### src/rtl/imem_fetch_ctrl_if.sv
// Bus bundle for the fetch controller: redirect input, byte-wide imem read port,
// and the decoded-instruction valid/ready handshake towards decode.
interface imem_fetch_ctrl_if #(
  parameter int unsigned DATA_WID = 64
) ();
  logic                pc_load;
  logic [DATA_WID-1:0] load_pc;
  logic                mem_rd_en;
  logic [DATA_WID-1:0] mem_addr;
  logic [7:0]          mem_rdata;
  logic                out_valid;
  logic                out_ready;
  logic [3:0]          icode;
  logic [3:0]          ifun;
  logic [3:0]          rA;
  logic [3:0]          rB;
  logic [DATA_WID-1:0] valC;
  logic [DATA_WID-1:0] valP;
  logic                instr_invalid;
  logic                imem_error;
  logic                halted;

  modport master (
    input  pc_load, load_pc, mem_rdata, out_ready,
    output mem_rd_en, mem_addr, out_valid, icode, ifun, rA, rB, valC, valP,
           instr_invalid, imem_error, halted
  );

  modport slave (
    output pc_load, load_pc, mem_rdata, out_ready,
    input  mem_rd_en, mem_addr, out_valid, icode, ifun, rA, rB, valC, valP,
           instr_invalid, imem_error, halted
  );
endinterface

### src/rtl/imem_fetch_ctrl.sv
// Y86-64 fetch sequencer: reads one instruction byte per cycle from a synchronous imem,
// assembles icode/ifun/rA/rB/valC/valP and hands them to decode over valid/ready.
module imem_fetch_ctrl #(
  parameter int unsigned DATA_WID  = 64,
  parameter int unsigned MEM_DEPTH = 2048
) (
  input logic               clk,
  input logic               rst_n,
  imem_fetch_ctrl_if.master bus
);

  typedef enum logic [1:0] {StIdle, StFetch, StOut, StHalt} state_e;

  localparam logic [DATA_WID:0] MemDepthExt = (DATA_WID+1)'(MEM_DEPTH);

  state_e              r_state;
  logic [DATA_WID-1:0] r_pc;
  logic [DATA_WID-1:0] r_mem_addr;
  logic [DATA_WID-1:0] r_valc;
  logic [DATA_WID-1:0] r_valp;
  logic                r_mem_rd_en;
  logic                r_out_valid;
  logic                r_invalid;
  logic                r_err;
  logic                r_halted;
  logic [3:0]          r_icode;
  logic [3:0]          r_ifun;
  logic [3:0]          r_ra;
  logic [3:0]          r_rb;
  logic [3:0]          r_idx;        // bytes issued so far
  logic [3:0]          r_rcv;        // bytes received so far
  logic [3:0]          r_len;
  logic                r_len_known;
  logic                r_pend;       // read data for byte r_rcv arrives this cycle

  logic                w_byte0;
  logic                w_len_final;
  logic [3:0]          w_len;
  logic [3:0]          w_rcv_next;
  logic                w_done;
  logic                w_want;
  logic [DATA_WID:0]   w_addr_ext;
  logic                w_addr_ok;
  logic                w_cbyte;
  logic [2:0]          w_cidx;
  logic [DATA_WID-1:0] w_cdata;
  logic                w_hs;
  logic                w_stop;
  logic                w_start;
  logic [DATA_WID-1:0] w_start_pc;
  logic                w_start_ok;

  function automatic logic [3:0] instr_len(input logic [3:0] ic);
    case (ic)
      4'h2, 4'h6, 4'hA, 4'hB: instr_len = 4'd2;
      4'h7, 4'h8:             instr_len = 4'd9;
      4'h3, 4'h4, 4'h5:       instr_len = 4'd10;
      default:                instr_len = 4'd1;
    endcase
  endfunction

  always_comb begin
    w_byte0     = r_pend && (r_rcv == 4'd0);
    w_len_final = r_len_known || w_byte0;
    if (r_len_known) begin
      w_len = r_len;
    end else if (w_byte0) begin
      w_len = instr_len(bus.mem_rdata[7:4]);
    end else begin
      w_len = 4'd2;  // speculative: byte 1 may be issued before byte 0 returns
    end
    w_rcv_next = r_rcv + {3'd0, r_pend};
    w_done     = w_len_final && (w_rcv_next >= w_len);
    w_want     = r_idx < w_len;
    w_addr_ext = {1'b0, r_pc} + {{(DATA_WID-3){1'b0}}, r_idx};
    w_addr_ok  = w_addr_ext < MemDepthExt;

    w_cbyte = 1'b0;
    w_cidx  = 3'd0;
    if (r_icode == 4'h7 || r_icode == 4'h8) begin
      w_cbyte = (r_rcv >= 4'd1) && (r_rcv <= 4'd8);
      w_cidx  = 3'(r_rcv - 4'd1);
    end else if (r_icode == 4'h3 || r_icode == 4'h4 || r_icode == 4'h5) begin
      w_cbyte = (r_rcv >= 4'd2) && (r_rcv <= 4'd9);
      w_cidx  = 3'(r_rcv - 4'd2);
    end
    w_cdata = DATA_WID'(bus.mem_rdata) << {w_cidx, 3'b000};

    w_hs       = r_out_valid && bus.out_ready;
    w_stop     = (r_icode == 4'h0) || r_invalid || r_err;
    w_start    = bus.pc_load || (r_state == StIdle) || ((r_state == StOut) && w_hs && !w_stop);
    w_start_pc = bus.pc_load ? bus.load_pc : ((r_state == StIdle) ? r_pc : r_valp);
    w_start_ok = {1'b0, w_start_pc} < MemDepthExt;
  end

  always_ff @(posedge clk or negedge rst_n) begin
    if (!rst_n) begin
      r_state     <= StIdle;
      r_pc        <= '0;
      r_mem_addr  <= '0;
      r_valc      <= '0;
      r_valp      <= '0;
      r_mem_rd_en <= 1'b0;
      r_out_valid <= 1'b0;
      r_invalid   <= 1'b0;
      r_err       <= 1'b0;
      r_halted    <= 1'b0;
      r_icode     <= 4'h0;
      r_ifun      <= 4'h0;
      r_ra        <= 4'hF;
      r_rb        <= 4'hF;
      r_idx       <= 4'd0;
      r_rcv       <= 4'd0;
      r_len       <= 4'd0;
      r_len_known <= 1'b0;
      r_pend      <= 1'b0;
    end else if (w_start) begin
      // Byte 0 of the new fetch is issued on the same edge; in-flight data is dropped.
      r_state     <= StFetch;
      r_pc        <= w_start_pc;
      r_mem_rd_en <= w_start_ok;
      r_mem_addr  <= w_start_pc;
      r_idx       <= w_start_ok ? 4'd1 : 4'd0;
      r_rcv       <= 4'd0;
      r_pend      <= 1'b0;
      r_len       <= 4'd0;
      r_len_known <= 1'b0;
      r_out_valid <= 1'b0;
      r_halted    <= 1'b0;
      r_invalid   <= 1'b0;
      r_err       <= 1'b0;
      r_icode     <= 4'h0;
      r_ifun      <= 4'h0;
      r_ra        <= 4'hF;
      r_rb        <= 4'hF;
      r_valc      <= '0;
      r_valp      <= '0;
    end else begin
      unique case (r_state)
        StFetch: begin
          r_mem_rd_en <= 1'b0;
          r_pend      <= r_mem_rd_en;
          if (r_pend) begin
            r_rcv <= w_rcv_next;
            if (w_byte0) begin
              r_icode     <= bus.mem_rdata[7:4];
              r_ifun      <= bus.mem_rdata[3:0];
              r_len       <= w_len;
              r_len_known <= 1'b1;
              r_invalid   <= bus.mem_rdata[7:4] > 4'hB;
            end
            if (r_rcv == 4'd1 && (r_len == 4'd2 || r_len == 4'd10)) begin
              r_ra <= bus.mem_rdata[7:4];
              r_rb <= bus.mem_rdata[3:0];
            end
            if (w_cbyte) begin
              r_valc <= r_valc | w_cdata;
            end
          end
          if (w_done) begin
            r_state     <= StOut;
            r_out_valid <= 1'b1;
            r_valp      <= r_pc + DATA_WID'(w_len);
          end else if (w_want && w_addr_ok) begin
            r_mem_rd_en <= 1'b1;
            r_mem_addr  <= w_addr_ext[DATA_WID-1:0];
            r_idx       <= r_idx + 4'd1;
          end else if (w_want && (w_len_final || r_idx == 4'd0)) begin
            // A needed byte lies beyond the memory: report an error instruction.
            r_state     <= StOut;
            r_out_valid <= 1'b1;
            r_err       <= 1'b1;
            r_invalid   <= 1'b0;
            r_icode     <= 4'h0;
            r_ifun      <= 4'h0;
            r_ra        <= 4'hF;
            r_rb        <= 4'hF;
            r_valc      <= '0;
            r_valp      <= r_pc;
          end
        end
        StOut: begin
          r_mem_rd_en <= 1'b0;
          r_pend      <= 1'b0;
          if (w_hs) begin
            r_state     <= StHalt;
            r_out_valid <= 1'b0;
            r_halted    <= 1'b1;
          end
        end
        StHalt: begin
          r_mem_rd_en <= 1'b0;
          r_pend      <= 1'b0;
        end
        StIdle: begin
          r_mem_rd_en <= 1'b0;
        end
      endcase
    end
  end

  assign bus.mem_rd_en     = r_mem_rd_en;
  assign bus.mem_addr      = r_mem_addr;
  assign bus.out_valid     = r_out_valid;
  assign bus.icode         = r_icode;
  assign bus.ifun          = r_ifun;
  assign bus.rA            = r_ra;
  assign bus.rB            = r_rb;
  assign bus.valC          = r_valc;
  assign bus.valP          = r_valp;
  assign bus.instr_invalid = r_invalid;
  assign bus.imem_error    = r_err;
  assign bus.halted        = r_halted;

endmodule

### src/flat_wrapper.sv
// flat-port wrapper written by rule: the top's interface ports become plain ports
module imem_fetch_ctrl_flat 
#(
  parameter int unsigned DATA_WID  = 64,
  parameter int unsigned MEM_DEPTH = 2048
)
  (clk, rst_n, bus_pc_load, bus_load_pc, bus_mem_rdata, bus_out_ready, bus_mem_rd_en, bus_mem_addr, bus_out_valid, bus_icode, bus_ifun, bus_rA, bus_rB, bus_valC, bus_valP, bus_instr_invalid, bus_imem_error, bus_halted);
  imem_fetch_ctrl_if #(.DATA_WID(DATA_WID)) bus_i ();
  input logic clk;
  input logic rst_n;
  input wire logic [$bits(bus_i.pc_load)-1:0] bus_pc_load;
  input wire logic [$bits(bus_i.load_pc)-1:0] bus_load_pc;
  input wire logic [$bits(bus_i.mem_rdata)-1:0] bus_mem_rdata;
  input wire logic [$bits(bus_i.out_ready)-1:0] bus_out_ready;
  output wire logic [$bits(bus_i.mem_rd_en)-1:0] bus_mem_rd_en;
  output wire logic [$bits(bus_i.mem_addr)-1:0] bus_mem_addr;
  output wire logic [$bits(bus_i.out_valid)-1:0] bus_out_valid;
  output wire logic [$bits(bus_i.icode)-1:0] bus_icode;
  output wire logic [$bits(bus_i.ifun)-1:0] bus_ifun;
  output wire logic [$bits(bus_i.rA)-1:0] bus_rA;
  output wire logic [$bits(bus_i.rB)-1:0] bus_rB;
  output wire logic [$bits(bus_i.valC)-1:0] bus_valC;
  output wire logic [$bits(bus_i.valP)-1:0] bus_valP;
  output wire logic [$bits(bus_i.instr_invalid)-1:0] bus_instr_invalid;
  output wire logic [$bits(bus_i.imem_error)-1:0] bus_imem_error;
  output wire logic [$bits(bus_i.halted)-1:0] bus_halted;
  assign bus_i.pc_load = bus_pc_load;
  assign bus_i.load_pc = bus_load_pc;
  assign bus_i.mem_rdata = bus_mem_rdata;
  assign bus_i.out_ready = bus_out_ready;
  assign bus_mem_rd_en = bus_i.mem_rd_en;
  assign bus_mem_addr = bus_i.mem_addr;
  assign bus_out_valid = bus_i.out_valid;
  assign bus_icode = bus_i.icode;
  assign bus_ifun = bus_i.ifun;
  assign bus_rA = bus_i.rA;
  assign bus_rB = bus_i.rB;
  assign bus_valC = bus_i.valC;
  assign bus_valP = bus_i.valP;
  assign bus_instr_invalid = bus_i.instr_invalid;
  assign bus_imem_error = bus_i.imem_error;
  assign bus_halted = bus_i.halted;
  imem_fetch_ctrl #(.DATA_WID(DATA_WID), .MEM_DEPTH(MEM_DEPTH)) u_core (.clk(clk), .rst_n(rst_n), .bus(bus_i));
endmodule
### config.mk
export PLATFORM = ihp-sg13g2
export DESIGN_NAME = imem_fetch_ctrl_flat
export DESIGN_NICKNAME = d
export VERILOG_FILES = /design/src/rtl/imem_fetch_ctrl_if.sv /design/src/rtl/imem_fetch_ctrl.sv /design/src/flat_wrapper.sv
export SDC_FILE = /design/constraint.sdc
export NUM_CORES = 1
export LEC_CHECK = 0
export ABC_AREA = 1
export BUFFER_PORTS_ARGS = -buffer_cell sg13g2_buf_4
export CAP_MARGIN = 20
export CORE_UTILIZATION = 49
export DETAILED_ROUTE_END_ITERATION = 8
export PLACE_DENSITY_LB_ADDON = 0.1
export SLEW_MARGIN = 20
export SYNTH_ARGS = -nofsm -noshare
export SYNTH_HDL_FRONTEND = slang
export SYNTH_SLANG_ARGS = --single-unit
### constraint.sdc
create_clock -name clk -period 7.6 [get_ports clk]
set_clock_uncertainty 0.05 [all_clocks]
set_input_delay 0.38 -clock clk [delete_from_list [all_inputs] [get_ports clk]]
set_output_delay 0.38 -clock clk [all_outputs]
set_load 0.01 [all_outputs]
### ihp-sg13g2_excerpts/config.mk
# From ihp-sg13g2/config.mk (excerpt)
# The design's config.mk overrides what is set with ?=.
export DONT_USE_CELLS += \
sg13g2_lgcp_1 \
sg13g2_sighold \
sg13g2_slgcp_1 \
sg13g2_dfrbp_2
export CORE_MARGIN ?= 17.5
export PLACE_DENSITY ?= 0.65
export MIN_ROUTING_LAYER    ?= Metal2
export MAX_ROUTING_LAYER    ?= Metal5
### ihp-sg13g2_excerpts/tech.lef
# From ihp-sg13g2/lef/sg13g2_tech.lef (excerpt)
LAYER Metal1
  TYPE ROUTING ;
  DIRECTION HORIZONTAL ;
  PITCH 0.42 ;
  WIDTH 0.16 ;
END Metal1
LAYER Metal2
  TYPE ROUTING ;
  DIRECTION VERTICAL ;
  PITCH 0.48 ;
  WIDTH 0.20 ;
END Metal2
LAYER Metal3
  TYPE ROUTING ;
  DIRECTION HORIZONTAL ;
  PITCH 0.42 ;
  WIDTH 0.20 ;
END Metal3
LAYER Metal4
  TYPE ROUTING ;
  DIRECTION VERTICAL ;
  PITCH 0.48 ;
  WIDTH 0.20 ;
END Metal4
LAYER Metal5
  TYPE ROUTING ;
  DIRECTION HORIZONTAL ;
  PITCH 0.42 ;
  WIDTH 0.20 ;
END Metal5
# From ihp-sg13g2/lef/sg13g2_stdcell.lef (excerpt)
SITE CoreSite
  CLASS CORE ;
  SIZE 0.48 BY 3.78 ;
END CoreSite
### ihp-sg13g2_excerpts/setRC.tcl
# From ihp-sg13g2/setRC.tcl (excerpt)
# kohm/um and pF/um, for estimates until the routed wires are extracted.
set_layer_rc -layer Metal2 -resistance 2.53519E-03 -capacitance 1.69121E-04
set_layer_rc -layer Metal3 -resistance 1.54329E-03 -capacitance 1.82832E-04
set_layer_rc -layer Metal4 -resistance 6.31424E-04 -capacitance 1.66454E-04
set_layer_rc -layer Metal5 -resistance 6.84051E-04 -capacitance 8.57431E-05
set_wire_rc -signal -resistance 2.07259E-03 -capacitance 1.73072E-04
set_wire_rc -clock -resistance 2.48603E-03 -capacitance 1.44812E-04
### ihp-sg13g2_excerpts/cells.lib
/* Parts of the Liberty data used for synthesis and timing (excerpt, values as in the source).
   Cells: for some kinds of gate, the type with the most total area after synthesis of run 1. It
   also covers part of the worst setup path after synthesis of run 1. Delay tables are given for
   some arcs of that path. The other tables are samples, cut to their first index points. Everything
   else is left out. */
/* ihp-sg13g2/lib/sg13g2_stdcell_typ_1p20V_25C.lib */
library (sg13g2_stdcell_typ_1p20V_25C) {
  delay_model : table_lookup;
  capacitive_load_unit (1,pf);
  leakage_power_unit : "1pW";
  time_unit : "1ns";
  voltage_unit : "1V";
  nom_temperature : 25;
  nom_voltage : 1.2;
  operating_conditions (sg13g2_stdcell_typ_1p20V_25C) {
    process : 1;
    temperature : 25;
    voltage : 1.2;
  }
  power_lut_template (POWER_7x7ds1) {
    variable_1 : input_transition_time;
    variable_2 : total_output_net_capacitance;
  }
  lu_table_template (TIMING_DELAY_7x7ds1) {
    variable_1 : input_net_transition;
    variable_2 : total_output_net_capacitance;
  }
  power_lut_template (passive_POWER_7x1ds1) {
    variable_1 : input_transition_time;
  }
  cell (sg13g2_buf_8) {
    area : 23.5872;
    pin (X) {
      direction : "output";
      function : "A";
      timing () {
        related_pin : "A";
        timing_sense : positive_unate;
        timing_type : combinational;
        cell_rise (TIMING_DELAY_7x7ds1) {
          index_1 ("0.0186, 0.0966, 0.174, 0.3294, 0.6408, 1.263, 2.5074");
          index_2 ("0.001, 0.1872, 0.312, 0.5184, 0.864, 1.44, 2.4");
          values ( \
            "0.0558704, 0.128711, 0.172578, 0.244419, 0.365035, 0.565099, 0.898737", \
            "0.0936785, 0.167695, 0.211413, 0.283443, 0.403843, 0.604508, 0.938082", \
            "0.118276, 0.194256, 0.23788, 0.309986, 0.430223, 0.630608, 0.964049", \
            "0.153844, 0.234287, 0.277558, 0.348997, 0.468887, 0.668695, 1.00243", \
            "0.202884, 0.292883, 0.335451, 0.406911, 0.526009, 0.725633, 1.05896", \
            "0.269509, 0.377137, 0.419155, 0.489546, 0.608051, 0.806617, 1.13888", \
            "0.359444, 0.487487, 0.536873, 0.606497, 0.725066, 0.923544, 1.25452" \
          );
        }
      }
    }
    pin (A) {
      direction : "input";
      capacitance : 0.00856578;
    }
  }
  cell (sg13g2_dfrbpq_1) {
    area : 48.9888;
    cell_leakage_power : 510.516;
    pin (Q) {
      direction : "output";
      function : "IQ";
    }
    pin (CLK) {
      direction : "input";
      capacitance : 0.00276968;
      internal_power () {
        rise_power (passive_POWER_7x1ds1) {
          index_1 ("0.0186, 0.0966");
          values ( \
            "0.0110468, 0.0106605" \
          );
        }
      }
    }
    pin (D) {
      direction : "input";
      capacitance : 0.00141962;
    }
    pin (RESET_B) {
      direction : "input";
      capacitance : 0.00508666;
    }
    ff (IQ,IQN) {
      clear : "RESET_B'";
      clocked_on : "CLK";
      next_state : "D";
    }
  }
  cell (sg13g2_nand2_1) {
    area : 7.2576;
    cell_leakage_power : 81.2456;
    pin (Y) {
      direction : "output";
      function : "!(A*B)";
      internal_power () {
        related_pin : "B";
        rise_power (POWER_7x7ds1) {
          index_1 ("0.0186, 0.0966");
          index_2 ("0.001, 0.0234");
          values ( \
            "0.00191815, 0.00206323", \
            "0.00176814, 0.00192937" \
          );
        }
      }
    }
    pin (A) {
      direction : "input";
      capacitance : 0.00288593;
    }
    pin (B) {
      direction : "input";
      capacitance : 0.00297812;
    }
  }
  cell (sg13g2_nor2b_2) {
    area : 12.7008;
    pin (Y) {
      direction : "output";
      function : "!(A+!B_N)";
      timing () {
        related_pin : "A";
        timing_sense : negative_unate;
        timing_type : combinational;
        cell_rise (TIMING_DELAY_7x7ds1) {
          index_1 ("0.0186, 0.0966, 0.174, 0.3294, 0.6408, 1.263, 2.5074");
          index_2 ("0.001, 0.0468, 0.078, 0.1296, 0.216, 0.36, 0.6");
          values ( \
            "0.0307219, 0.166918, 0.257092, 0.405377, 0.653767, 1.06762, 1.75655", \
            "0.0513053, 0.202243, 0.292557, 0.441398, 0.690123, 1.10406, 1.79484", \
            "0.0617032, 0.235822, 0.327424, 0.476224, 0.724669, 1.13937, 1.82792", \
            "0.0761514, 0.293664, 0.394833, 0.548381, 0.797729, 1.21153, 1.90119", \
            "0.0947806, 0.380969, 0.505954, 0.681406, 0.944173, 1.36145, 2.05083", \
            "0.118572, 0.500238, 0.662401, 0.883606, 1.19224, 1.64553, 2.34493", \
            "0.148311, 0.654464, 0.874507, 1.16672, 1.56439, 2.11179, 2.89584" \
          );
        }
      }
    }
    pin (A) {
      direction : "input";
      capacitance : 0.00567165;
    }
    pin (B_N) {
      direction : "input";
      capacitance : 0.00268047;
    }
  }
  cell (sg13g2_o21ai_1) {
    area : 9.072;
    cell_leakage_power : 126.64;
    pin (Y) {
      direction : "output";
      function : "!((A1+A2)*B1)";
    }
    pin (A1) {
      direction : "input";
      capacitance : 0.00337155;
    }
    pin (A2) {
      direction : "input";
      capacitance : 0.0033406;
    }
    pin (B1) {
      direction : "input";
      capacitance : 0.00320963;
    }
  }
}
== Word level (Yosys, flattened, before mapping) ==
Memory sizes are Yosys's and may differ from the RTL's.
Cells that the tools add are included.
Storage, ports and cells
  bits in registers: 293
  word-level logic and storage cells: 197
  memories kept: 1
  memory bits (read-only): 48
  input port bits: 76
  output and inout port bits: 213
Memories
  (name not given): words 16, bits a word 3, read ports 1, clocked after memory_dff 0, write ports 0, line imem_fetch_ctrl.sv:54  | case (ic)
Cells by class
  bitwise gates (word level): 1
  magnitude comparators: 9
  reductions and logical operators: 44
  add/subtract/negate cells: 6
  shifts and indexed selects: 1
  equality and inequality tests: 17
  mux-type cells: 99
Operators with widths (count)
  $mux 64: 18
  $mux 4: 41
  $add 64x4->65: 1
  $lt 65x12->1 const B: 1
  $add 64x4->64: 1
  $lt 64x12->1 const B: 1
  $or 64x64->64: 1
  $shl 8x6->64: 1
  $mux 1: 29
  $reduce_bool 2->1: 7
  $eq 4x3->1 const B: 3
  $logic_not 4->1: 3
  $logic_and 1x1->1: 10
  $logic_or 1x1->1: 10
  $mux 2: 5
  $reduce_and 3->1: 3
  $reduce_bool 3->1: 3
  $eq 4x2->1 const B: 2
  $eq 4x4->1 const B: 2
  $le 4x4->1 const B: 2
  $reduce_and 4->1: 2
  $mux 3: 2
  $ne 3x1->1 const B: 2
  $pmux 1 s2: 3
  other kinds (22): 24

== Longest topological paths before layout ==
Gate-level depths: netlist of run 1.
  depth in word-level cells: 14
  gate-level depth with buffers: 28
  gate-level depth less buffers: 23

== Least setup slack after synthesis of run 1 ==
No wires, ideal clock.
  path type: register -> register
  start point: reg u_core.r_idx[0]
  end point: reg u_core.r_mem_addr[47], in the netlist u_core.bus.mem_addr[47]
  cell stages (with the launch flop): 28
  setup slack: 5201 ps
  period minus slack after synthesis: 2399 ps
  required time: 7432 ps
  arrival time: 2230 ps
  setup time: 118 ps
  buffers on the path: 8
  cell sequence: dfrbpq_1 > buf_16 > nand2_2 > o21ai_1 > nand2_2 > nand2_2 > buf_8 > nand3_1 > buf_4 > nor3_2 > buf_4 > nand2_1 > xnor2_1 > nor2_2 > nand2_1 > nor2_1 > nand2_1 > nor2_2 > nand3_1 > nor2b_2 > nand2b_2 > buf_8 > nand2_2 > buf_8 > buf_16 > buf_16 > nand2_2 > nand2_2
On the way
  cells in the longest elaborated chain, start to end: 5
  elaborated cells on any way between the ends: 10
  classes of those cells: add/sub (1); order compare (2); mux (4); reduce/logical (3)
RTL lines
  start: declaration: line imem_fetch_ctrl.sv:30  | logic [3:0] r_idx;
  start signal: assignment: line imem_fetch_ctrl.sv:123  | r_idx <= w_start_ok ? 4'd1 : 4'd0;
  start signal: assignment: line imem_fetch_ctrl.sv:167  | r_idx <= r_idx + 4'd1;
  $add 64x4->65: line imem_fetch_ctrl.sv:75  | w_addr_ext = {1'b0, r_pc} + {{(DATA_WID-3){1'b0}}, r_idx};
  $lt 65x12->1 / $mux 64 (equally long branches): line imem_fetch_ctrl.sv:76, imem_fetch_ctrl.sv:164
  $logic_and 1x1->1 / $mux 64 (equally long branches): line imem_fetch_ctrl.sv:164, imem_fetch_ctrl.sv:160
  $reduce_bool 2->1 (no source line) / $mux 64 (equally long branches)
  $reduce_and 3->1 (no source line) / $mux 64 (equally long branches)
  end signal: assignment: line imem_fetch_ctrl.sv:122  | r_mem_addr <= w_start_pc;
  end signal: assignment: line imem_fetch_ctrl.sv:166  | r_mem_addr <= w_addr_ext[DATA_WID-1:0];
  end: declaration: line imem_fetch_ctrl.sv:18  | logic [DATA_WID-1:0] r_mem_addr;
Several ways; a longest one is shown, not always the timed one. The select of a mux whose other input is x is not followed.
A chain may end at the register's enable or synchronous reset.

== Worst setup path in the final report of run 1 ==
  start point: reg u_core.r_pc[8]
  end point: reg u_core.r_valp[44], in the netlist u_core.bus.valP[44]
On the way
  cells in the longest elaborated chain, start to end: 5
  elaborated cells on any way between the ends: 9
  classes of those cells: add/sub (2); order compare (1); eq/ne (1); mux (3); reduce/logical (2)
RTL lines
  start: declaration: line imem_fetch_ctrl.sv:17  | logic [DATA_WID-1:0] r_pc;
  start signal: assignment: line imem_fetch_ctrl.sv:120  | r_pc <= w_start_pc;
  $add 64x4->65: line imem_fetch_ctrl.sv:75
  $lt 65x12->1: line imem_fetch_ctrl.sv:76  | w_addr_ok = w_addr_ext < MemDepthExt;
  $logic_and 1x1->1: line imem_fetch_ctrl.sv:164  | end else if (w_want && w_addr_ok) begin
  $ne 3x1->1 (no source line)
  $reduce_and 3->1 (no source line)
  end signal: assignment: line imem_fetch_ctrl.sv:163  | r_valp <= r_pc + DATA_WID'(w_len);
  end signal: assignment: line imem_fetch_ctrl.sv:179  | r_valp <= r_pc;
  end: declaration: line imem_fetch_ctrl.sv:20  | logic [DATA_WID-1:0] r_valp;
Several ways; a longest one is shown, not always the timed one. The select of a mux whose other input is x is not followed.

== Cells and area after synthesis of run 1, for the excerpt's cell types ==
Cells by type
  dfrbpq_1: count 293, total area 14353.7 µm²
  nand2_1: count 556, total area 4035.2 µm²
  o21ai_1: count 190, total area 1723.7 µm²
  buf_8: count 32, total area 754.8 µm²
  nor2b_2: count 5, total area 63.5 µm²
  other types (31): count 1316, total area 12039.8 µm²
  total: count 2392, total area 32970.7 µm²

== Cell delays on the worst setup path before layout of run 1 ==
No wires, ideal clock.
Start of the path
  path type: register -> register
  clock arrival at the launching flip-flop: 0.0000 ns
Arcs
  dfrbpq_1: arc CLK -> Q, edges rise -> rise, slew at the input 0.0000 ns, load 0.0173 pF, arc delay 0.1948 ns, arrival at the output 0.1948 ns
  buf_16: arc A -> X, edges rise -> rise, slew at the input 0.0798 ns, load 0.0295 pF, arc delay 0.0912 ns, arrival at the output 0.2861 ns
  nand2_2: arc B -> Y, edges rise -> fall, slew at the input 0.0242 ns, load 0.0089 pF, arc delay 0.0525 ns, arrival at the output 0.3386 ns
  o21ai_1: arc A1 -> Y, edges fall -> rise, slew at the input 0.0471 ns, load 0.0109 pF, arc delay 0.1472 ns, arrival at the output 0.4858 ns
  nand2_2: arc A -> Y, edges rise -> fall, slew at the input 0.1436 ns, load 0.0144 pF, arc delay 0.0956 ns, arrival at the output 0.5814 ns
  nand2_2: arc A -> Y, edges fall -> rise, slew at the input 0.0743 ns, load 0.0087 pF, arc delay 0.0477 ns, arrival at the output 0.6292 ns
  buf_8: arc A -> X, edges rise -> rise, slew at the input 0.0384 ns, load 0.0231 pF, arc delay 0.0742 ns, arrival at the output 0.7033 ns
  nand3_1: arc A -> Y, edges rise -> fall, slew at the input 0.0259 ns, load 0.0036 pF, arc delay 0.0619 ns, arrival at the output 0.7653 ns
  buf_4: arc A -> X, edges fall -> fall, slew at the input 0.0655 ns, load 0.0360 pF, arc delay 0.1094 ns, arrival at the output 0.8747 ns
  nor3_2: arc C -> Y, edges fall -> rise, slew at the input 0.0430 ns, load 0.0039 pF, arc delay 0.0666 ns, arrival at the output 0.9413 ns
  buf_4: arc A -> X, edges rise -> rise, slew at the input 0.0645 ns, load 0.0281 pF, arc delay 0.1178 ns, arrival at the output 1.0591 ns
  nand2_1: arc A -> Y, edges rise -> fall, slew at the input 0.0464 ns, load 0.0051 pF, arc delay 0.0566 ns, arrival at the output 1.1157 ns
  [4 not listed]
  nand2_1: arc B -> Y, edges rise -> fall, slew at the input 0.0472 ns, load 0.0058 pF, arc delay 0.0652 ns, arrival at the output 1.4348 ns
  nor2_2: arc A -> Y, edges fall -> rise, slew at the input 0.0499 ns, load 0.0029 pF, arc delay 0.0547 ns, arrival at the output 1.4895 ns
  nand3_1: arc A -> Y, edges rise -> fall, slew at the input 0.0332 ns, load 0.0114 pF, arc delay 0.1130 ns, arrival at the output 1.6025 ns
  nor2b_2: arc A -> Y, edges fall -> rise, slew at the input 0.1192 ns, load 0.0108 pF, arc delay 0.0882 ns, arrival at the output 1.6907 ns
  nand2b_2: arc A_N -> Y, edges rise -> rise, slew at the input 0.0783 ns, load 0.0087 pF, arc delay 0.1097 ns, arrival at the output 1.8004 ns
  buf_8: arc A -> X, edges rise -> rise, slew at the input 0.0375 ns, load 0.0241 pF, arc delay 0.0741 ns, arrival at the output 1.8745 ns
  nand2_2: arc A -> Y, edges rise -> fall, slew at the input 0.0264 ns, load 0.0084 pF, arc delay 0.0465 ns, arrival at the output 1.9210 ns
  buf_8: arc A -> X, edges fall -> fall, slew at the input 0.0390 ns, load 0.0504 pF, arc delay 0.0903 ns, arrival at the output 2.0112 ns
  buf_16: arc A -> X, edges fall -> fall, slew at the input 0.0348 ns, load 0.0563 pF, arc delay 0.0807 ns, arrival at the output 2.0919 ns
  buf_16: arc A -> X, edges fall -> fall, slew at the input 0.0269 ns, load 0.0550 pF, arc delay 0.0767 ns, arrival at the output 2.1686 ns
  nand2_2: arc A -> Y, edges fall -> rise, slew at the input 0.0264 ns, load 0.0057 pF, arc delay 0.0293 ns, arrival at the output 2.1980 ns
  nand2_2: arc A -> Y, edges rise -> fall, slew at the input 0.0321 ns, load 0.0014 pF, arc delay 0.0324 ns, arrival at the output 2.2303 ns
At the end point
  arrival time: 2.2303 ns
  required time: 7.4316 ns
  setup slack: 5.2013 ns

==> metrics.md, run 1 <==
| Metric | Value |
|---|---|
| Resized cells post-CTS | `0` |
| MaxCap Viol Count | `0` |
| WP data arrival | `approximately 4.0 ns` |
| Number of remaining DRC errors | `0` |
| Cell Rows | `between 60 and 70` |
| Routed via count | `approximately 17000` |
| Final WL | `approximately 86000 um` |
| Hold Crit Class | `in -> async` |
| Critical path required time | `7.74 ns` |
| Cells after Synth | `between 2000 and 2500` |
| Die width | `between 200 and 300 um` |
| RSZ-0062 raised after global routing | `no` |
| Initial antenna violation count | `0` |
| Setup CP Type | `reg -> reg` |
| Synthesis Warnings | `1` |
| Synth area leaders | `dfrbpq_1, nand2_1, o21ai_1` |
| #FFs+latches synth | `roughly 300` |
| Largest net degree at the start of global routing | `9` |
| Clock tree sinks | `293` |
| Metal4 routed WL | `between 3000 and 4000 um` |
| Worst path slowest cell | `nand4_1` |
| Slowest stage delay, CP | `around 0.42 ns` |
| Reg2reg start | `u_core.r_pc[8]` |
| Via/cell ratio | `6.29` |
| Syn Area/Cell | `roughly 14 um^2` |
| Final min period | `approximately 3.8 ns` |
| Setup TNS | `0 ns` |
| Final layout net count | `around 2800` |
| Metal2 WL | `about 40000 um` |
| Final Cell Area | `around 38000 um^2` |
| Seq/Total Area, Yosys | `0.435` |
| Grt ovf | `0` |
| Io pins | `between 200 and 300` |
| Skew-Pair Late Insertion Delay | `approximately 0.33 ns` |
| Final period util | `0.503` |
| Max frequency | `approximately 260 MHz` |
| RR Endpoint | `u_core.bus.valP[44]` |
| Tap cell count | `0` |
| CTS tree | `built` |
| Least-Margin Pin Slew | `between 0.6 and 0.7 ns` |
| DIE AREA | `86700 um^2` |
| Flop2flop setup slack | `between 3 and 4 ns` |
| Combinational family with the most area after synthesis | `simple AND/OR/NAND/NOR gates` |
| Core region area | `~67000 um^2` |
| CP max FO | `8` |
| Multiplexer area fraction after synthesis | `0` |
| Max layer used | `Metal5` |
| Worst reg2reg path depth | `23` |
| Syn_nets | `between 2000 and 2500` |
| Cell taking the most area after synthesis | `dfrbpq_1` |
| CP cell instances | `nand2_2 > nor2_2 > nand2_2 > nor2_2 > nand4_1 > nor2_2 > nand2_1 > nor2_1 > xnor2_1 > nand2_1 > nor2_2 > nand2_2 > nor2_2 > nand3_1 > nor2b_2 > nand2_2 > nand2_2 > buf_1 > buf_1 > buf_1 > buf_1 > nand2_1 > o21ai_1` |
| Routability cong. | `about 0.57` |
| Rel. slew slack | `0.729` |
| Worst Hold Slack | `approximately 0.18 ns` |
| DP Area | `36000 um^2` |
| Routed len/inst | `about 31 um` |
| Leak pwr | `~2.0 uW` |
| Setup Buffers After CTS | `0` |
| Simple-gate share of the synthesized area | `0.298` |
| Hold Fails Final Rpt | `0` |
| Clock slew at reported path FFs | `0.03 ns` |
| Share of cells above drive strength 1 | `0.181` |
| Commonest non-fill, non-tap cell in the layout | `nand2_1` |
| DRT Pass-1 Iters | `5` |
| Commonest cells after routing, fill and taps aside | `nand2_1, dfrbpq_1, buf_4` |
| Cts bufs inserted | `between 40 and 50` |
| Post-synthesis cell type count | `36` |
| Final design utilization | `0.572` |
| Metal3 wire len | `~42000 um` |
| Max Slew Vio Count | `0` |
| Synthesized cell area | `~33000 um^2` |
| 1st-iter DRT viols | `around 1200` |
| Setup violators final | `0` |
| First-pass GRT wire length | `approximately 130000 um` |
| Buf+Inv Stages, Crit Path | `4` |
| CTS Buffer Depth | `3` |
| Post-synthesis xor/xnor area fraction | `0.0269` |
| Largest vdd supply drop | `approximately 8900 uV` |
| ANT nets after route | `0` |
| Die Ht | `approximately 290 um` |
| Dpl hpwl | `roughly 72000 um` |
| Final setup margin | `3.77 ns` |
| Number of global-route vias before repair | `around 18000` |
| Max-fanout violation count | `0` |
| Pre-CTS setup slack | `3.93 ns` |
| Critical Path Start Type | `register` |
| Area Overhead vs Synth | `15.4%` |
| Cts hold-fix bufs | `0` |
| CTS Root Cell | `buf_8` |
| PD cells | `157 nW/um^2` |
| Initial Utilization | `0.496` |
| Buffers on Ports | `between 200 and 300` |
| H-tree depth | `3` |
| Complex-gate fraction of the synthesized area | `0.123` |
| Status | `complete, no violations` |
| Worst path top cell family by delay | `simple AND/OR/NAND/NOR gates` |
| Antenna cells | `0` |
| Top-area cell type share of the netlist area | `0.435` |
| Worst Setup End Kind | `register` |
| GRT Util Overall | `0.128` |
[cells by family after synthesis]
family,after synthesis
DFF,293
buffers and inverters,426
xor gates and xnor gates,61
and+or+nand+nor,1183
AOI/OAI and AO/OA,429
[final cells by class]
| type | count | area [um^2] |
|---|---|---|
| fillers | 3711 | 28500 |
| multi-input cells | 1673 | 14800 |
| flip-flops and latches | 293 | 14400 |
| repair buffers | 482 | 5590 |
| clock buffers | 50 | 2050 |
| inverters | 232 | 1300 |
[how the worst max path moves through the flow]
stage	start	end	slack, ns	cells past startpoint
after CTS	u_core.r_pc[8]	u_core.bus.valP[44]	3.91	23
final	u_core.r_pc[8]	u_core.bus.valP[44]	3.77	23
after floorplan	u_core.r_idx[0]	u_core.bus.mem_addr[47]	5.20	27
after global routing	u_core.r_pc[8]	u_core.bus.valP[44]	3.54	23
after global placement	u_core.r_idx[0]	u_core.bus.valP[44]	4.10	24
after detailed placement	u_core.r_pc[8]	u_core.bus.valP[43]	3.93	23
[Yosys cell counts (all sizes together)]
master,number
nor2,249
xor2,4
and3,1
nor2b,19
o21ai,190
a21oi,166
inv,232
a21o,9
a221oi,1
buf,194
dfrbpq,293
or2,2
nor4,18
a22oi,63
nand3,112
nand2b,17
xnor2,57
nand3b,8
nand2,634
nand4,26
or4,1
and2,4
nor3,92
[registers in the layout, indices dropped and copies added (netlist names), 64 cells and up]
signal,cells
u_core.r_pc,64
u_core.bus.mem_addr,64
u_core.bus.valP,64
u_core.bus.valC,64
[metal layers]
layer   global-route usage  vias to the layer above
Metal1                   -                     8588
Metal2               0.285                     8054
Metal3               0.227                      519
Metal4             0.00335                       14
Metal5                   0                        -
[metrics by stage]
step | power [uW] | instances
floorplan | 4120 | 2392
global placement | 4620 | 2680
detailed placement | 4640 | 2680
CTS | 5960 | 2730
global route | 6240 | 2730
finish | 5970 | 2730
[worst reg2reg max path, delay by kind of cell (launching register included)]
family	cells	stage delay (ns)
xor gates and xnor gates	1	0.12
and+or+nand+nor	17	2.42
buffers and inverters	4	0.76
DFF	1	0.29
AOI/OAI and AO/OA	1	0.05
[power breakdown]
group | internal (uW) | switching, uW | total [uW]
clock network | 858 | 462 | 1320
registers | 2670 | 289 | 2960
logic | 647 | 1040 | 1690
total | 4180 | 1790 | 5970
Power figures use the tool's default switching activity.
==> inputs of run 2 (changes only) <==
Clock period 7.6 ns to 3.12 ns, I/O delays scaled along.
==> run 2 against run 1 <==
  * Combinational power rose to 2.6 times the previous value
  * Maximum frequency rose by 32%
  * Core utilization rose by 1.2 points
  * Die area is the same
  * Highest routed layer unchanged
  * First-iteration DRC count shrank 4.7%
  * Largest power group unchanged
  * Cell count grew 2.2%
  * Register-to-register slack worse by 3.6 ns
  * Worst setup slack worse by 3.6 ns
  * Sequential power is 140% higher
  * Sequential share of layout area decreased by 0.77 points
  * Power up 150%
  * Critical path depth decreased by 1
  * Critical endpoint is now u_core.bus.mem_addr[3]
==> metrics.md, run 2 (synthesis gave the netlist of run 1 again) <==
| Metric | Value |
|---|---|
| Status | `complete, no violations` |
| Clock slew at reported path FFs | `0.03 ns (about the same)` |
| Final layout net count | `2863 (+2.1%)` |
| First-pass GRT wire length | `130000 um (+1.9%)` |
| Max-fanout violation count | `0 (unchanged)` |
| Final Cell Area | `38800 um^2 (+2.1%)` |
| WP data arrival | `3.05 ns (-0.92 ns)` |
| Power Total | `14900 uW (+150%)` |
| RR Endpoint | `u_core.bus.mem_addr[3]` |
| Initial Utilization | `0.496 (unchanged)` |
| Layout Cells excl Fill | `2789 (+2.2%)` |
| Grt ovf | `0 (unchanged)` |
| Setup TNS | `0 ns (unchanged)` |
| Setup CP Type | `reg -> reg` |
| Rel. slew slack | `0.808 (+0.0793)` |
| MaxCap Viol Count | `0 (unchanged)` |
| Largest vdd supply drop | `15800 uV (+77%)` |
| DRT Pass-1 Iters | `5 (unchanged)` |
| Worst path slowest cell | `dfrbpq_1` |
| Number of remaining DRC errors | `0 (unchanged)` |
| Placed Instances | `2736 (+2.1%)` |
| PD cells | `382 nW/um^2 (+140%)` |
| Hold Fails Final Rpt | `0 (unchanged)` |
| Routability cong. | `0.616 (+7.3%)` |
| Initial antenna violation count | `0 (unchanged)` |
| Reg2reg start | `u_core.r_idx[0]` |
| DP Area | `36700 um^2 (+2.1%)` |
| Number of global-route vias before repair | `17700 (+0.48%)` |
| Worst Hold Slack | `0.0513 ns (-0.130 ns)` |
| Via/cell ratio | `6.23 (-1.0%)` |
| Die Ht | `294 um (unchanged)` |
| Dpl hpwl | `72800 um (+1.2%)` |
| Setup violators final | `0 (unchanged)` |
| RSZ-0062 raised after global routing | `no` |
| Hold Crit Class | `in -> async` |
| Critical path required time | `3.26 ns (-4.48 ns)` |
| Flop2flop setup slack | `0.21 ns (-3.56 ns)` |
| Antenna cells | `0 (unchanged)` |
| Commonest non-fill, non-tap cell in the layout | `nand2_1` |
| Worst path top cell family by delay | `simple AND/OR/NAND/NOR gates` |
| 1st-iter DRT viols | `1104 (-4.7%)` |
| Max frequency | `344 MHz (+32%)` |
| Critical Path Start Type | `register` |
| Least-Margin Pin Slew | `0.482 ns (-0.199 ns)` |
| CTS Buffer Depth | `3 (unchanged)` |
| Buf+Inv Stages, Crit Path | `4 (unchanged)` |
| Final WL | `87400 um (+1.8%)` |
| H-tree depth | `3 (unchanged)` |
| Clock tree sinks | `293 (unchanged)` |
| Final min period | `2.91 ns (-0.919 ns)` |
| Slowest stage delay, CP | `0.27 ns (-0.15 ns)` |
| Die width | `294 um (unchanged)` |
| Share of cells above drive strength 1 | `0.196 (+0.0152)` |
| Cell Rows | `68 (unchanged)` |
| Area Overhead vs Synth | `17.8%` |
| Cts hold-fix bufs | `0 (unchanged)` |
| Io pins | `289 (unchanged)` |
| CTS tree | `built` |
| CP max FO | `8 (unchanged)` |
| Tap cell count | `0 (unchanged)` |
| GRT Util Overall | `0.130 (+0.00184)` |
| Routed via count | `17400 (+1.1%)` |
| DIE AREA | `86700 um^2 (unchanged)` |
| CTS Root Cell | `buf_8` |
| Core region area | `66500 um^2 (unchanged)` |
| Leak pwr | `1.96 uW (-2.2%)` |
| Buffers on Ports | `288 (unchanged)` |
| Commonest cells after routing, fill and taps aside | `nand2_1, buf_4, dfrbpq_1` |
| Largest net degree at the start of global routing | `9 (unchanged)` |
| Worst reg2reg path depth | `22 (-4.3%)` |
| Max Slew Vio Count | `0 (unchanged)` |
| CP cell instances | `nand2_2 > o21ai_1 > nand2_2 > nand2_2 > nand3_1 > buf_2 > nor2_2 > nand2_2 > nor2_2 > xnor2_1 > nand2_1 > nor2_1 > nand3_1 > nor2_1 > nand3_1 > buf_4 > nor2b_2 > nand2b_2 > buf_2 > buf_2 > nand3_1 > nand2_1` |
| Routed len/inst | `31.3 um (-0.35%)` |
| Worst Setup End Kind | `register` |
| Cts bufs inserted | `46 (unchanged)` |
| Final period util | `0.932 (+0.428)` |
| ANT nets after route | `0 (unchanged)` |
| Skew-Pair Late Insertion Delay | `0.33 ns (about the same)` |
==> run 2: changes by cell type in the layout (fill, tap and decap cells not counted), sizes merged <==
cell,before,now
buf,532,591
==> run 2: layer usage <==
metal   GRT usage  routed length [um]  vias to the layer above
Metal2      0.287               40600                     8080
Metal1          -                   -                     8728
Metal4    0.00709                3940                       23
Metal3      0.229               42600                      534
Metal5          0                 328                        -
==> run 2: worst reg2reg max path: cells and delay by family, from the launching register on <==
kind / cells / stage delay [ns]
XOR/XNOR: 1 / 0.15
AND/OR/NAND/NOR: 16 / 1.61
flip-flops: 1 / 0.27
AO/OA/AOI/OAI: 1 / 0.16
buffers and inverters: 4 / 0.55
==> run 2: report_power, final <==
part           switching (uW)  internal [uW]  total [uW]
clock                    1160           2090        3250
sequential                704           6500        7210
combinational            2580           1820        4400
total                    4440          10400       14900
==> run 2: layout make-up <==
class | count | area (um^2)
Multi-Input combinational cell | 1673 | 14800
Timing Repair Buffer | 541 | 6380
Sequential cell | 293 | 14400
Fill cell | 3713 | 27700
Clock buffer | 50 | 2050
Inverter | 232 | 1300
==> run 2: metrics by stage <==
stage           util  setup WS, ns
6_report       0.584         0.214
3_5_place_dp   0.553        0.0844
3_3_place_gp   0.553         0.192
2_1_floorplan      -         0.721
5_1_grt        0.584       0.00783
4_1_cts        0.583        0.0470
==> run 2: repair_timing <==
| action | 4_1_cts | 5_1_grt |
|---|---|---|
| gates resized for setup | 0 | 2 |
| setup buffers | 0 | 3 |
| setup endpoints to repair | 0 | 205 |
==> run 2: worst max path at each step <==
| stage | slack [ns] | cells after the start | from | to |
|---|---|---|---|---|
| 2_1_floorplan | 0.72 | 27 | u_core.r_idx[0] | u_core.bus.mem_addr[47] |
| 3_3_place_gp | 0.19 | 21 | u_core.r_idx[0] | u_core.bus.rB[1] |
| 3_5_place_dp | 0.08 | 21 | u_core.r_idx[0] | u_core.bus.rB[2] |
| 4_1_cts | 0.05 | 21 | u_core.r_idx[0] | u_core.bus.rB[2] |
| 5_1_grt | 0.008 | 23 | u_core.r_idx[0] | u_core.bus.valP[18] |
| 6_report | 0.21 | 22 | u_core.r_idx[0] | u_core.bus.mem_addr[3] |
